`src/rtl/puf_soc_ro_challenge_seq_pkg.sv`:
```
// Shared types and timing constants for the RO-PUF challenge sequencer.
package puf_soc_pkg;

  typedef enum logic [2:0] {
    ST_IDLE  = 3'd0,
    ST_SETUP = 3'd1,
    ST_EVAL  = 3'd2,
    ST_HOLD  = 3'd3,
    ST_CMP   = 3'd4,
    ST_DONE  = 3'd5
  } ro_seq_state_t;

  // Cycles the decoder stays disabled after a window before the counts are compared.
  localparam int HOLD_CYCLES = 2;
  // SETUP + HOLD + CMP cycles added to every evaluation window.
  localparam int PAIR_OVERHEAD = 4;

endpackage

```
`src/rtl/puf_soc_ro_challenge_seq_if.sv`:
```
// Bundle between the SoC control side, the RO decoder/counter fabric and the sequencer.
interface puf_soc_ro_challenge_seq_if
  import puf_soc_pkg::*;
#(
  parameter int MUX_LENGTH = 16,
  parameter int N_PAIRS    = MUX_LENGTH / 2,
  parameter int CNT_W      = 16
) ();
  localparam int SEL_W = $clog2(MUX_LENGTH);
  localparam int TIE_W = $clog2(N_PAIRS + 1);

  // i_start is a request sampled only while idle; a request seen while busy is dropped, never queued.
  // o_resp_valid is a single-cycle pulse with no ready; o_resp/o_tie_cnt hold until the next accepted start.
  logic               i_start;
  logic [SEL_W-1:0]   i_chal_seed;
  logic [CNT_W-1:0]   i_cnt_a;
  logic [CNT_W-1:0]   i_cnt_b;
  logic               o_cnt_clr;
  logic               o_dcod_en;
  logic [SEL_W-1:0]   o_sel_mux_0;
  logic [SEL_W-1:0]   o_sel_mux_1;
  logic               o_busy;
  logic [N_PAIRS-1:0] o_resp;
  logic               o_resp_valid;
  logic [TIE_W-1:0]   o_tie_cnt;
  ro_seq_state_t      dbg_state;

  modport master (
    input  i_start, i_chal_seed, i_cnt_a, i_cnt_b,
    output o_cnt_clr, o_dcod_en, o_sel_mux_0, o_sel_mux_1,
    output o_busy, o_resp, o_resp_valid, o_tie_cnt, dbg_state
  );

  modport slave (
    output i_start, i_chal_seed, i_cnt_a, i_cnt_b,
    input  o_cnt_clr, o_dcod_en, o_sel_mux_0, o_sel_mux_1,
    input  o_busy, o_resp, o_resp_valid, o_tie_cnt, dbg_state
  );

endinterface

```
`src/rtl/puf_soc_ro_win_timer.sv`:
```
// Loadable down-counter timing one evaluation window; o_tc marks its last cycle.
module puf_soc_ro_win_timer #(
  parameter int EVAL_CYCLES = 1024
) (
  input  logic clk,
  input  logic rst,
  input  logic i_load,
  input  logic i_en,
  output logic o_tc
);
  localparam int TW = (EVAL_CYCLES > 1) ? $clog2(EVAL_CYCLES) : 1;

  logic [TW-1:0] count_q;
  logic [TW-1:0] count_d;

  always_comb begin
    count_d = count_q;
    if (i_load) begin
      count_d = TW'(EVAL_CYCLES - 1);
    end else if (i_en && (count_q != '0)) begin
      count_d = count_q - TW'(1);
    end
  end

  always_ff @(posedge clk or posedge rst) begin
    if (rst) begin
      count_q <= '0;
    end else begin
      count_q <= count_d;
    end
  end

  assign o_tc = i_en && (count_q == '0);

endmodule

```
`src/rtl/puf_soc_ro_challenge_seq.sv`:
```
// Walks the RO pairs of one challenge, times each window and builds the response word.
module puf_soc_ro_challenge_seq
  import puf_soc_pkg::*;
#(
  parameter int MUX_LENGTH  = 16,
  parameter int N_PAIRS     = MUX_LENGTH / 2,
  parameter int EVAL_CYCLES = 1024,
  parameter int CNT_W       = 16
) (
  input logic                        clk,
  input logic                        rst,
  puf_soc_ro_challenge_seq_if.master bus
);
  localparam int SEL_W  = $clog2(MUX_LENGTH);
  localparam int K_W    = (N_PAIRS > 1) ? $clog2(N_PAIRS) : 1;
  localparam int TIE_W  = $clog2(N_PAIRS + 1);
  localparam int HOLD_W = (HOLD_CYCLES > 1) ? $clog2(HOLD_CYCLES) : 1;
  localparam logic [SEL_W-1:0]  HALF   = SEL_W'(MUX_LENGTH / 2);
  localparam logic [K_W-1:0]    K_LAST = K_W'(N_PAIRS - 1);
  localparam logic [HOLD_W-1:0] H_LAST = HOLD_W'(HOLD_CYCLES - 1);

  ro_seq_state_t      state_q, state_d;
  logic [SEL_W-1:0]   seed_q, seed_d;
  logic [K_W-1:0]     k_q, k_d;
  logic [SEL_W-1:0]   sel0_q, sel0_d;
  logic [SEL_W-1:0]   sel1_q, sel1_d;
  logic [N_PAIRS-1:0] resp_q, resp_d;
  logic [TIE_W-1:0]   tie_q, tie_d;
  logic [HOLD_W-1:0]  hold_q, hold_d;
  logic               timer_load;
  logic               timer_en;
  logic               timer_tc;

  puf_soc_ro_win_timer #(
    .EVAL_CYCLES (EVAL_CYCLES)
  ) u_win_timer (
    .clk    (clk),
    .rst    (rst),
    .i_load (timer_load),
    .i_en   (timer_en),
    .o_tc   (timer_tc)
  );

  always_comb begin
    state_d    = state_q;
    seed_d     = seed_q;
    k_d        = k_q;
    sel0_d     = sel0_q;
    sel1_d     = sel1_q;
    resp_d     = resp_q;
    tie_d      = tie_q;
    hold_d     = hold_q;
    timer_load = 1'b0;
    timer_en   = 1'b0;

    case (state_q)
      ST_IDLE: begin
        if (bus.i_start) begin
          seed_d  = bus.i_chal_seed;
          k_d     = '0;
          resp_d  = '0;
          tie_d   = '0;
          sel0_d  = bus.i_chal_seed;
          sel1_d  = bus.i_chal_seed + HALF;
          state_d = ST_SETUP;
        end
      end
      ST_SETUP: begin
        timer_load = 1'b1;
        state_d    = ST_EVAL;
      end
      ST_EVAL: begin
        timer_en = 1'b1;
        if (timer_tc) begin
          hold_d  = '0;
          state_d = ST_HOLD;
        end
      end
      ST_HOLD: begin
        hold_d = hold_q + HOLD_W'(1);
        if (hold_q == H_LAST) begin
          state_d = ST_CMP;
        end
      end
      ST_CMP: begin
        // Ties resolve to 0 and are tallied separately so software can judge bit quality.
        resp_d[k_q] = (bus.i_cnt_a > bus.i_cnt_b);
        if (bus.i_cnt_a == bus.i_cnt_b) begin
          tie_d = tie_q + TIE_W'(1);
        end
        if (k_q == K_LAST) begin
          state_d = ST_DONE;
        end else begin
          k_d     = k_q + K_W'(1);
          sel0_d  = seed_q + SEL_W'(k_q + K_W'(1));
          sel1_d  = seed_q + SEL_W'(k_q + K_W'(1)) + HALF;
          state_d = ST_SETUP;
        end
      end
      ST_DONE: begin
        state_d = ST_IDLE;
      end
      default: begin
        state_d = ST_IDLE;
      end
    endcase
  end

  always_ff @(posedge clk or posedge rst) begin
    if (rst) begin
      state_q <= ST_IDLE;
      seed_q  <= '0;
      k_q     <= '0;
      sel0_q  <= '0;
      sel1_q  <= '0;
      resp_q  <= '0;
      tie_q   <= '0;
      hold_q  <= '0;
    end else begin
      state_q <= state_d;
      seed_q  <= seed_d;
      k_q     <= k_d;
      sel0_q  <= sel0_d;
      sel1_q  <= sel1_d;
      resp_q  <= resp_d;
      tie_q   <= tie_d;
      hold_q  <= hold_d;
    end
  end

  // Enable decodes straight from the state flop so reset removes it without waiting for a clock.
  assign bus.o_dcod_en    = (state_q == ST_EVAL);
  assign bus.o_cnt_clr    = (state_q == ST_SETUP);
  assign bus.o_busy       = (state_q != ST_IDLE);
  assign bus.o_resp_valid = (state_q == ST_DONE);
  assign bus.o_sel_mux_0  = sel0_q;
  assign bus.o_sel_mux_1  = sel1_q;
  assign bus.o_resp       = resp_q;
  assign bus.o_tie_cnt    = tie_q;
  assign bus.dbg_state    = state_q;

endmodule

```
`src/flat_wrapper.sv`:
```
// flat-port wrapper written by rule: the top's interface ports become plain ports
module puf_soc_ro_challenge_seq_flat import puf_soc_pkg::*;
#(
  parameter int MUX_LENGTH  = 16,
  parameter int N_PAIRS     = MUX_LENGTH / 2,
  parameter int EVAL_CYCLES = 1024,
  parameter int CNT_W       = 16
)
  (clk, rst, bus_i_start, bus_i_chal_seed, bus_i_cnt_a, bus_i_cnt_b, bus_o_cnt_clr, bus_o_dcod_en, bus_o_sel_mux_0, bus_o_sel_mux_1, bus_o_busy, bus_o_resp, bus_o_resp_valid, bus_o_tie_cnt, bus_dbg_state);
  puf_soc_ro_challenge_seq_if #(.MUX_LENGTH(MUX_LENGTH), .N_PAIRS(N_PAIRS), .CNT_W(CNT_W)) bus_i ();
  input logic clk;
  input logic rst;
  input wire logic [$bits(bus_i.i_start)-1:0] bus_i_start;
  input wire logic [$bits(bus_i.i_chal_seed)-1:0] bus_i_chal_seed;
  input wire logic [$bits(bus_i.i_cnt_a)-1:0] bus_i_cnt_a;
  input wire logic [$bits(bus_i.i_cnt_b)-1:0] bus_i_cnt_b;
  output wire logic [$bits(bus_i.o_cnt_clr)-1:0] bus_o_cnt_clr;
  output wire logic [$bits(bus_i.o_dcod_en)-1:0] bus_o_dcod_en;
  output wire logic [$bits(bus_i.o_sel_mux_0)-1:0] bus_o_sel_mux_0;
  output wire logic [$bits(bus_i.o_sel_mux_1)-1:0] bus_o_sel_mux_1;
  output wire logic [$bits(bus_i.o_busy)-1:0] bus_o_busy;
  output wire logic [$bits(bus_i.o_resp)-1:0] bus_o_resp;
  output wire logic [$bits(bus_i.o_resp_valid)-1:0] bus_o_resp_valid;
  output wire logic [$bits(bus_i.o_tie_cnt)-1:0] bus_o_tie_cnt;
  output wire logic [$bits(bus_i.dbg_state)-1:0] bus_dbg_state;
  assign bus_i.i_start = bus_i_start;
  assign bus_i.i_chal_seed = bus_i_chal_seed;
  assign bus_i.i_cnt_a = bus_i_cnt_a;
  assign bus_i.i_cnt_b = bus_i_cnt_b;
  assign bus_o_cnt_clr = bus_i.o_cnt_clr;
  assign bus_o_dcod_en = bus_i.o_dcod_en;
  assign bus_o_sel_mux_0 = bus_i.o_sel_mux_0;
  assign bus_o_sel_mux_1 = bus_i.o_sel_mux_1;
  assign bus_o_busy = bus_i.o_busy;
  assign bus_o_resp = bus_i.o_resp;
  assign bus_o_resp_valid = bus_i.o_resp_valid;
  assign bus_o_tie_cnt = bus_i.o_tie_cnt;
  assign bus_dbg_state = bus_i.dbg_state;
  puf_soc_ro_challenge_seq #(.MUX_LENGTH(MUX_LENGTH), .N_PAIRS(N_PAIRS), .EVAL_CYCLES(EVAL_CYCLES), .CNT_W(CNT_W)) u_core (.clk(clk), .rst(rst), .bus(bus_i));
endmodule
```
`config.mk`:
```
export PLATFORM = asap7
export DESIGN_NAME = puf_soc_ro_challenge_seq_flat
export DESIGN_NICKNAME = d
export VERILOG_FILES = /design/src/rtl/puf_soc_ro_challenge_seq_pkg.sv /design/src/rtl/puf_soc_ro_challenge_seq_if.sv /design/src/rtl/puf_soc_ro_win_timer.sv /design/src/rtl/puf_soc_ro_challenge_seq.sv /design/src/flat_wrapper.sv
export SDC_FILE = /design/constraint.sdc
export NUM_CORES = 1
export LEC_CHECK = 0
export BUFFER_PORTS_ARGS = -buffer_cell BUFx3_ASAP7_75t_R
export CORE_ASPECT_RATIO = 0.9
export CORE_MARGIN = 1
export CORE_UTILIZATION = 55
export CORNER = TC
export DETAILED_ROUTE_END_ITERATION = 12
export GPL_ROUTABILITY_DRIVEN = 1
export PLACE_DENSITY_LB_ADDON = 0.08
export SYNTH_ARGS = -nofsm -noshare
export SYNTH_HDL_FRONTEND = slang
export SYNTH_SLANG_ARGS = --single-unit
```
`constraint.sdc`:
```
# times in ps, capacitances in fF
create_clock -name clk -period 550 [get_ports clk]
set_input_delay 55 -clock clk [delete_from_list [all_inputs] [get_ports clk]]
set_output_delay 55 -clock clk [all_outputs]
set_load 2 [all_outputs]
```
==> results of run 1 <==
==> layer usage <==
metal	GRT usage, %	share of wire (%)	vias to the layer above
M1	-	-	1113
M2	18.4	38	1483
M3	16.0	48	169
M4	3.48	11	26
M5	1.92	2.3	0
M6	0	0	0
M7	0	0	-
==> how the worst max path moves through the flow <==
stage,startpoint,to,slack [ps],depth (start not counted)
finish,u_core.bus.dbg_state[2],u_core.bus.o_sel_mux_1[3],218,6
global route,u_core.bus.dbg_state[2],u_core.bus.o_sel_mux_1[3],208,6
CTS,u_core.bus.dbg_state[2],u_core.bus.o_sel_mux_1[3],218,6
detailed placement,u_core.bus.dbg_state[2],u_core.bus.o_sel_mux_1[3],222,6
global placement,u_core.bus.dbg_state[2],u_core.bus.o_sel_mux_1[3],229,6
floorplan,u_core.k_q[1],u_core.bus.o_sel_mux_1[3],248,9
==> registers in the layout, summed over array words and instances, names as in the netlist <==
register / count
u_core.bus.o_sel_mux_1: 4
u_core.hold_q: 1
u_core.bus.o_sel_mux_0: 1
u_core.k_q: 3
u_core.seed_q: 4
u_core.u_win_timer.count_q: 10
u_core.bus.o_resp: 8
u_core.bus.o_tie_cnt: 4
u_core.bus.dbg_state: 3
==> report_power, final <==
part	switching (mW)	total (mW)	internal, mW
Combinational	0.0916	0.190	0.0988
Clock	0.0250	0.0378	0.0129
Sequential	0.0274	0.129	0.101
Total	0.144	0.357	0.213
==> Yosys cell counts, types with 9 or more instances <==
cell type	n	area, µm²
BUFx2	9	0.656
AND3x1	10	0.875
OR3x1	12	1.05
OR2x2	21	1.84
OA211x2	10	1.17
AO21x1	10	0.875
AND2x2	13	1.14
OAI21x1	11	1.28
NAND2x1	16	1.40
OA21x2	23	2.35
XNOR2x1	10	1.75
DFFASRHQNx1	38	14.4
INVx1	45	1.97
==> per-stage QoR <==
stage / hold WS (ps) / total power [mW]
detailed placement: 58.4 / 0.322
finish: 20.0 / 0.357
global route: 16.3 / 0.372
global placement: 58.8 / 0.320
CTS: 18.3 / 0.359
floorplan: 56.0 / 0.282
==> cell families (layout without fill, tap and decap cells) <==
group / count (synthesis) / in the layout
buffers and inverters: 59 / 120
XOR/XNOR: 21 / 21
flip-flops: 38 / 38
AND/OR/NAND/NOR: 97 / 97
other: 1 / 38
AO/OA/AOI/OAI: 71 / 71
adder cells (fa/ha/maj): 6 / 6
==> final cells by class <==
class	count	area (µm²)
Inverter	47	2.13
Tap cell	58	1.69
Fill cell	397	21.5
Clock buffer	7	0.510
Multi-Input combinational cell	195	21.7
Tie cell	38	1.66
Timing Repair Buffer	66	5.77
Sequential cell	38	14.4
==> reports/metrics.csv, run 1 <==
stage;metric;value;unit
clock_tree;total clock sinks;38;
worst_setup_path;CP top delay family;simple AND/OR/NAND/NOR gates;
floorplanning;Chip Width;10.9;µm
placed_design;gpl congestion;0.525;
min_path;hold path cells;2;
global_route;vias in the first global route;2645;
cells_and_area;post-route cell area;47.9;µm²
worst_setup_path;R2R cell count;6;
clock_tree;register clock-pin slew on the reported worst setup and hold paths;33;ps
floorplanning;Starting Density;56.6;%
placed_design;I/O Buffers;65;
cells_and_area;share of post-route cells with drive strength above 1;42.2;%
detailed_routing;M3 WL;341;µm
power_and_ir_drop;Power Density;7460;nW/µm²
worst_setup_path;R2R Path End;u_core.bus.o_sel_mux_1[3];
power_and_ir_drop;Max VDD drop;2250;µV
global_route;global-route wire length before repair;1180;µm
sta;RSZ-0062 raised after global routing;no;
worst_setup_path;worst reg2reg path startpoint;u_core.bus.dbg_state[2];
worst_setup_path;critical path class;reg2reg;
sta;worst slew pin tran;116;ps
worst_setup_path;buffer and inverter count on the worst path;0;
yosys;Yosys cell types;41;
sta;smallest setup slack after layout;218;ps
yosys;post-synthesis simple-gate area fraction;23.7;%
power_and_ir_drop;Lkg Pwr;38.3;nW
yosys;combinational family with the most area after synthesis;simple AND/OR/NAND/NOR gates;
yosys;mean post-synth cell area;0.134;µm²
worst_setup_path;Critical Path Start Type;register;
cells_and_area;most common cell after layout, fill and taps aside;BUFx3;
cells_and_area;diode count;0;
clock_tree;CTS Hold Bufs;0;
job;Max Cap Viol;0;
sta;Slew Limit Fails;0;
detailed_routing;DR iter-0 viols;41;
yosys;Syn Inst Count;293;
outcome;status;complete, no violations;
cells_and_area;area added between synthesis and finish;21.9;%
global_route;Overflow after GRT;0;
detailed_routing;DRC;0;
clock_tree;Clock Latency Late Sink;52;ps
yosys;yosys warns;1;
clock_tree;clock buffer depth;2;
clock_tree;H-tree depth;2;
floorplanning;Rows;29;
clock_tree;CTS tree;built;
floorplanning;Core Region;69.3;µm²
worst_setup_path;Max stage delay on crit path;108;ps
floorplanning;I/O pins;66;
yosys;FF+latch count, synth;38;
clock_tree;number of gates resized after CTS;0;
detailed_routing;DR vias;2791;
detailed_routing;WL final;705;µm
worst_setup_path;Setup crit end kind;register;
cells_and_area;most frequent cells in the layout;BUFx3 (66), INVx1 (45), DFFASRHQNx1 (38), TIEHIx1 (38), OA21x2 (23);
clock_tree;Root Driver;BUFx2;
yosys;Adder-Cell Fraction of Synth Area;2.38;%
worst_setup_path;slowest CP cell;DFFASRHQNx1;
worst_setup_path;WP data required;585;ps
cells_and_area;Final Util;69.0;%
min_path;Min-Delay Endpoint;u_core.seed_q[0];
sta;Slew headroom;63.7;%
sta;Setup TNS;0;ps
sta;Final Skew;4.39;ps
min_path;worst min-delay path class;in2reg;
worst_setup_path;R2R setup slack;218;ps
detailed_routing;routed vias/inst;6.22;
floorplanning;die height;10.0;µm
global_route;gr usage total;8.17;%
detailed_routing;M2 wire length;267;µm
yosys;xor/xnor share of the synthesized area;8.95;%
sta;final period utilization;60.4;%
yosys;asr flop ratio synth;100;%
worst_setup_path;CP Cell Sequence;AND3x1 > NAND2x1 > AND2x2 > OAI21x1 > OA211x2 > AOI21x1;
sta;final hold vios;0;
min_path;Worst Hold Launch;bus_i_chal_seed[0];
cells_and_area;nets;432;
floorplanning;Die ar.;109;µm²
placed_design;hpwl dp;553;µm
detailed_routing;Routed wire per std cell;1.57;µm
detailed_routing;DR pass1 iterations;4;
placed_design;Placement Cell Area;47.4;µm²
worst_setup_path;CP Max Fanout;13;
sta;Max Clk Rate;3.01;GHz
yosys;Cell Area, Synth;39.3;µm²
detailed_routing;routed wl M4;80;µm
yosys;post-synthesis compound-gate area fraction;20.3;%
yosys;Main synth FF type;DFFASRHQNx1;
worst_setup_path;CP arrival;367;ps
detailed_routing;Routed Antenna Nets;0;
global_route;largest net degree at the start of global routing;39;
placed_design;Setup Slack @ Placement;222;ps
sta;Finish-stage setup viols;0;
yosys;sequential-to-total area share from yosys stat;36.7;%
sta;post-route minimum period;332;ps
clock_tree;Setup Buffers After CTS;0;
placed_design;dpl cells;442;
clock_tree;cts bufs inserted;5;
cells_and_area;post-route insts no fill;449;
Power figures use the tool's default switching activity.
==> run 2, diff against run 1 <==
Settings changed: ABC_AREA from default to 1, CORE_UTILIZATION 55 to 51.
Clock period 550 ps to 285 ps, I/O delays scaled along.
==> run 2 against run 1 <==
  * Global-route usage down 0.62 points
  * Critical path type is now reg2out
  * Final area up 13%
  * Count of clock-buffer cells in the layout down 1
  * Sequential share of layout area down 3.4 points
  * Utilization down 1.5 points
  * Critical endpoint is now bus_o_cnt_clr
  * Critical path depth down 2
  * First-iteration DRC count up 41%
  * Wire length up 3.1%
  * Largest cell class unchanged
  * Clock power up 120%
  * Synthesized cell count up 15%
  * Highest routed layer unchanged
  * Via count up 10%
  * Clock skew up 1.2 ps
==> reports/metrics.csv, run 2 <==
stage;metric;value;unit;change
outcome;status;complete, no violations;;
detailed_routing;routed vias/inst;5.81;;-6.5%
yosys;Cell Area, Synth;42.4;µm²;+7.9%
detailed_routing;DR pass1 iterations;3;;-1
detailed_routing;DR iter-0 viols;58;;+41%
clock_tree;Root Driver;BUFx2;;
clock_tree;cts bufs inserted;5;;unchanged
detailed_routing;Routed wire per std cell;1.37;µm;-12%
cells_and_area;register cell area after layout;14.4;µm²;unchanged
worst_setup_path;Critical Path Start Type;register;;
sta;post-route minimum period;276;ps;
sta;RSZ-0062 raised after global routing;no;;
global_route;gr usage total;7.54;%;-0.62 points
yosys;mean post-synth cell area;0.125;µm²;-6.5%
sta;Final Skew;5.58;ps;+1.19 ps
yosys;asr flop ratio synth;100;%;unchanged
sta;smallest setup slack after layout;9.12;ps;-209 ps
yosys;Yosys cell types;35;;-15%
clock_tree;Clock Latency Late Sink;53;ps;+2 ps
power_and_ir_drop;Lkg Pwr;41.7;nW;+8.9%
cells_and_area;max reg flops;10;;unchanged
yosys;sequential-to-total area share from yosys stat;34.0;%;-2.7 points
worst_setup_path;slowest CP cell;DFFASRHQNx1;;
power_and_ir_drop;Power Density;14200;nW/µm²;+91%
placed_design;hpwl dp;603;µm;+9.1%
worst_setup_path;critical path class;reg2out;;
min_path;worst min-delay path class;in2async;;
sta;Slew headroom;62.2;%;-1.5 points
floorplanning;Die ar.;124;µm²;+13%
placed_design;I/O Buffers;65;;unchanged
worst_setup_path;Setup crit end kind;primary output;;
detailed_routing;Routed Antenna Nets;0;;unchanged
cells_and_area;fillers;479;;+21%
floorplanning;die height;10.6;µm;+6.3%
global_route;global-route wire length before repair;1220;µm;+3.1%
power_and_ir_drop;Max VDD drop;4970;µV;+120%
cells_and_area;area of the multi-input gates;23.7;µm²;+9.1%
cells_and_area;area added between synthesis and finish;27.5;%;
clock_tree;register clock-pin slew on the reported worst setup and hold paths;37;ps;+5 ps
worst_setup_path;Max stage delay on crit path;78;ps;-30 ps
worst_setup_path;CP Max Fanout;12;;-1
cells_and_area;most frequent cells in the layout;BUFx3 (88), INVx1 (69), NOR2x1 (40), DFFASRHQNx1 (38), TIEHIx1 (38);;
yosys;Commonest cells post-synth;INVx1 (70), NOR2x1 (40), DFFASRHQNx1 (38);;
sta;Setup TNS;0;ps;unchanged
yosys;yosys warns;1;;unchanged
yosys;post-synth top area share;34.0;%;-2.7 points
worst_setup_path;worst reg2reg path startpoint;u_core.k_q[1];;
clock_tree;total clock sinks;38;;unchanged
yosys;Synth area leaders;DFFASRHQNx1 (34%), NOR2x1 (8.3%), INVx1 (7.2%);;
yosys;dominant cell type by area after synthesis;DFFASRHQNx1;;
worst_setup_path;buffer and inverter count on the worst path;3;;+3
detailed_routing;DRC;0;;unchanged
worst_setup_path;CP top delay family;buffers and inverters;;
worst_setup_path;WP data required;257;ps;-328 ps
floorplanning;Starting Density;52.9;%;-3.7 points
cells_and_area;nets;508;;+18%
global_route;Overflow after GRT;0;;unchanged
global_route;largest net degree at the start of global routing;39;;unchanged
job;Max Cap Viol;0;;unchanged
worst_setup_path;R2R cell count;8;;+2
global_route;vias in the first global route;2976;;+13%
yosys;most common cell in the netlist;INVx1;;
clock_tree;H-tree depth;2;;unchanged
worst_setup_path;CP Cell Sequence;INVx2 > AND3x1 > BUFx4f > BUFx3;;
sta;Max Clk Rate;3.62;GHz;
floorplanning;Core Region;80.0;µm²;+15%
detailed_routing;WL final;727;µm;+3.1%
worst_setup_path;R2R Path End;u_core.bus.o_sel_mux_0[3];;
worst_setup_path;R2R setup slack;11;ps;-207 ps
floorplanning;Chip Width;11.6;µm;+6.4%
clock_tree;CTS tree;built;;
sta;final hold vios;0;;unchanged
yosys;Main synth FF type;DFFASRHQNx1;;
yosys;Syn Inst Count;338;;+15%
clock_tree;clock buffer depth;2;;unchanged
sta;final period utilization;96.8;%;
worst_setup_path;CP arrival;247;ps;-120 ps
cells_and_area;share of post-route cells with drive strength above 1;31.0;%;-11 points
placed_design;Setup Slack @ Placement;5.67;ps;-217 ps
sta;worst slew pin tran;121;ps;+4.76 ps
yosys;FF+latch count, synth;38;;unchanged
sta;Finish-stage setup viols;0;;unchanged
floorplanning;I/O pins;66;;unchanged
placed_design;gpl congestion;0.524;;-0.25%
sta;Slew Limit Fails;0;;unchanged
cells_and_area;most common cell after layout, fill and taps aside;BUFx3;;
detailed_routing;DR vias;3073;;+10%
floorplanning;Rows;31;;+6.9%
cells_and_area;Largest Register;u_core.u_win_timer.count_q;;
cells_and_area;diode count;0;;unchanged
-- run 2: cell types whose count changed in the layout (fill, tap and decap cells not counted), sizes merged, moves of 14 or more --
cell	before	now
AOI21	7	25
BUF	73	101
INV	47	77
NAND2	17	34
NOR2	7	44
OA21	23	5
OAI21	11	25
OR2	21	2
-- run 2: cell type report --
| type | count | area share [%] |
|---|---|---|
| tap | 62 | 3.35 |
| clock inverter | 1 | 0.135 |
| multi-input combinational | 213 | 43.8 |
| tie | 38 | 3.08 |
| clock buffer | 6 | 0.999 |
| sequential | 38 | 26.7 |
| inverter | 76 | 6.40 |
| timing repair buffer | 95 | 15.5 |
-- run 2: through the flow --
step | hold slack (ps) | power [mW] | instances | area (µm²) | utilization, %
floorplan | 36.4 | 0.558 | 375 | 44.0 | -
global placement | 53.9 | 0.666 | 512 | 52.4 | 65.6
detailed placement | 54.2 | 0.671 | 512 | 52.4 | 65.6
CTS | 2.13 | 0.751 | 522 | 53.3 | 66.6
global route | 2.13 | 0.801 | 529 | 54.0 | 67.5
finish | 2.17 | 0.769 | 529 | 54.0 | 67.5
-- run 2: how the worst max path moves through the flow --
| stage | startpoint | endpoint | slack [ps] | cells past startpoint |
|---|---|---|---|---|
| CTS | u_core.u_win_timer.count_q[1] | u_core.u_win_timer.count_q[4] | 3 | 8 |
| floorplan | u_core.k_q[0] | u_core.bus.o_sel_mux_0[3] | 3 | 9 |
| detailed placement | u_core.u_win_timer.count_q[1] | u_core.u_win_timer.count_q[6] | 6 | 8 |
| finish | u_core.bus.dbg_state[0] | bus_o_cnt_clr | 9 | 4 |
| global route | u_core.bus.dbg_state[1] | bus_o_cnt_clr | 1 | 4 |
| global placement | u_core.u_win_timer.count_q[1] | u_core.u_win_timer.count_q[6] | 11 | 8 |
-- run 2: power by group --
group	leakage [nW]	switching, mW	total [mW]	internal, mW
logic	34.7	0.252	0.458	0.205
clock network	0.657	0.0514	0.0825	0.0311
registers	6.38	0.0334	0.229	0.195
-- run 2: layer usage --
| layer | vias up | GRT usage, % | routed length, µm |
|---|---|---|---|
| M1 | 1253 | - | - |
| M2 | 1623 | 15.7 | 259 |
| M3 | 149 | 15.3 | 358 |
| M4 | 48 | 2.74 | 62 |
| M5 | 0 | 3.32 | 46 |
| M6 | 0 | 0 | 0 |
| M7 | - | 0 | 0 |
-- run 2: repair_timing --
action / CTS / global route
setup buffers: 0 / 6
endpoints found under the setup margin: 0 / 10
hold endpoints to repair: 3 / 1
hold buffers: 3 / 1
resized for setup: 0 / 2
-- run 2: kinds of logic (layout without fill, tap and decap cells) --
logic type      count (synthesis)  in the layout  synth area share, %
fa+ha+maj                       3              3                 1.27
buf+inv                        86            178                 9.98
simple gates                  119            119                 28.6
compound gates                 77             77                 20.7
flops                          38             38                 34.0
xor+xnor                       14             14                 5.37
other cells                     1             38                0.103
-- run 2: tightest hold or removal path: stages --
cell and delay [ps]:
BUFx3 14, INVx1 7, BUFx3 50
==> run 3, diff against run 2 <==
Settings changed: MAX_ROUTING_LAYER from default to M5.
==> run 3 against run 2 <==
  * Sequential share of layout area barely moved
  * Total power rose by 1.7%
  * Register-to-register slack got worse by 6 ps
  * Largest cell class unchanged
  * Final cell count did not move
  * Flip-flop and latch count did not move
  * Critical path depth rose by 4
  * Utilization rose by 0.091 points
  * Global-route usage rose by 2.2 points
  * First-iteration DRC count rose by 16%
  * Critical endpoint is now u_core.bus.dbg_state[1]
==> reports/metrics.csv, run 3 (synthesis results as in run 2) <==
stage;metric;value;unit;change
global_route;largest net degree at the start of global routing;39;;unchanged
clock_tree;Clock Latency Late Sink;54;ps;about the same
power_and_ir_drop;Max VDD drop;5280;µV;+6.4%
sta;post-route minimum period;280;ps;+4.49 ps
worst_setup_path;cell depth of the worst setup path;8;;+4
placed_design;Setup Slack @ Placement;4.98;ps;-0.686 ps
min_path;hold path cells;3;;
worst_setup_path;WP data required;320;ps;+63 ps
detailed_routing;Routed Antenna Nets;0;;unchanged
worst_setup_path;CP Cell Sequence;NAND3x1 > NOR2x1 > NAND3x1 > NOR3x1 > AOI21x1 > BUFx3 > NOR2x1 > AOI21x1;;
worst_setup_path;Critical Path Start Type;register;;
global_route;busiest layer in global routing;M2;;
detailed_routing;DR pass1 iterations;3;;unchanged
sta;Final Skew;5.62;ps;+0.0399 ps
global_route;global-route wire length before repair;1240;µm;+1.2%
worst_setup_path;Setup crit end kind;register;;
sta;Finish-stage setup viols;0;;unchanged
cells_and_area;share of post-route cells with drive strength above 1;31.0;%;unchanged
worst_setup_path;slowest CP cell;DFFASRHQNx1;;
sta;Slew Limit Fails;0;;unchanged
placed_design;I/O Buffers;65;;unchanged
detailed_routing;WL final;724;µm;-0.41%
global_route;Overflow after GRT;0;;unchanged
worst_setup_path;buffer and inverter count on the worst path;1;;-2
power_and_ir_drop;Total Power;782;µW;+1.7%
cells_and_area;nets;507;;-0.20%
detailed_routing;DRC;0;;unchanged
job;Max Cap Viol;0;;unchanged
worst_setup_path;R2R cell count;8;;unchanged
floorplanning;I/O pins;66;;unchanged
global_route;M4 GRT Util;2.03;%;-0.71 points
detailed_routing;DR iter-0 viols;67;;+16%
sta;Slew headroom;64.2;%;+2.0 points
clock_tree;cts bufs inserted;5;;unchanged
floorplanning;die height;10.6;µm;unchanged
placed_design;Placement Cell Area;52.4;µm²;unchanged
clock_tree;clock buffer depth;2;;unchanged
sta;Max Clk Rate;3.57;GHz;-1.6%
sta;worst slew pin tran;115;ps;-6.36 ps
clock_tree;register clock-pin slew on the reported worst setup and hold paths;39;ps;about the same
cells_and_area;Final Util;67.6;%;+0.091 points
floorplanning;Core Region;80.0;µm²;unchanged
cells_and_area;diode count;0;;unchanged
worst_setup_path;CP Max Fanout;3;;-9
global_route;M3 Use GR;15.7;%;+0.43 points
placed_design;gpl congestion;0.575;;+9.7%
sta;Setup TNS;0;ps;unchanged
worst_setup_path;CP arrival;315;ps;+68 ps
sta;smallest setup slack after layout;4.62;ps;-4.49 ps
floorplanning;Rows;31;;unchanged
floorplanning;Chip Width;11.6;µm;unchanged
worst_setup_path;critical path class;reg2reg;;
power_and_ir_drop;Power Density;14500;nW/µm²;+1.6%
outcome;status;complete, no violations;;
worst_setup_path;Max stage delay on crit path;82;ps;+4 ps
detailed_routing;Routed wire per std cell;1.37;µm;-0.41%
floorplanning;Starting Density;52.9;%;unchanged
sta;final hold vios;0;;unchanged
worst_setup_path;CP top delay family;simple AND/OR/NAND/NOR gates;;
cells_and_area;post-route insts no fill;529;;unchanged
floorplanning;Die ar.;124;µm²;unchanged
clock_tree;H-tree depth;2;;unchanged
cells_and_area;area added between synthesis and finish;27.7;%;
placed_design;hpwl dp;600;µm;-0.60%
global_route;gr usage total;9.76;%;+2.2 points
global_route;M2 usage;16.1;%;+0.42 points
cells_and_area;max reg flops;10;;unchanged
cells_and_area;most frequent cells in the layout;BUFx3 (88), INVx1 (69), NOR2x1 (40), DFFASRHQNx1 (38), TIEHIx1 (38);;
power_and_ir_drop;Lkg Pwr;41.8;nW;+0.25%
cells_and_area;post-route cell area;54.1;µm²;+0.13%
clock_tree;CTS tree;built;;
cells_and_area;most common cell after layout, fill and taps aside;BUFx3;;
placed_design;dpl cells;512;;unchanged
clock_tree;Root Driver;BUFx2;;
sta;hold slack;3.85;ps;+1.67 ps
cells_and_area;fillers;487;;+1.7%
detailed_routing;DR vias;3025;;-1.6%
sta;final period utilization;98.4;%;+1.6 points
clock_tree;total clock sinks;38;;unchanged
detailed_routing;routed vias/inst;5.72;;-1.6%
sta;RSZ-0062 raised after global routing;yes;;
global_route;vias in the first global route;2996;;+0.67%
cells_and_area;Largest Register;u_core.u_win_timer.count_q;;
min_path;worst min-delay path class;in2reg;;
run 3: final cells by class:
cell class	count	area (µm²)	area share, %
repair buffers	94	8.25	15.3
inverters	76	3.46	6.39
clock inverters	1	0.0875	0.162
clock buffers	7	0.744	1.37
multi-input cells	213	23.7	43.8
flip-flops and latches	38	14.4	26.6
well taps	62	1.81	3.34
tie cells	38	1.66	3.07
run 3: where the power goes:
group	internal, mW	switching (mW)
clock	0.0460	0.0548
combinational	0.202	0.249
sequential	0.195	0.0348
total	0.443	0.339
run 3: final timing paths:
check / start / end / slack [ps]
setup / recovery: u_core.u_win_timer.count_q[1] / u_core.bus.dbg_state[1] / 5
hold / removal: bus_i_chal_seed[3] / u_core.seed_q[3] / 4
setup reg to reg: u_core.u_win_timer.count_q[1] / u_core.bus.dbg_state[1] / 5
hold reg to reg: u_core.hold_q / u_core.hold_q / 54
max in group asynchronous: rst / u_core.u_win_timer.count_q[6] / 243
min in group asynchronous: rst / u_core.bus.o_sel_mux_1[0] / 6
run 3: metal layers:
layer  up-vias  routed length [µm]  part of all wire (%)
M3         143                 361                    50
M7           -                   0                     0
M4          47                  51                   7.0
M5           0                  40                   5.5
M6           0                   0                     0
M2        1583                 271                    37
M1        1252                   -                     -
run 3: tightest hold or removal path, cell delays in order:
cell	delay, ps
BUFx2	15
BUFx3	17
AO21x1	20
run 3: what timing repair did:
item / CTS / global route
setup endpoints to repair: 0 / 10
hold buffers: 4 / 0
hold endpoints to repair: 4 / 0
gates resized for setup: 0 / 3
setup buffers: 0 / 5
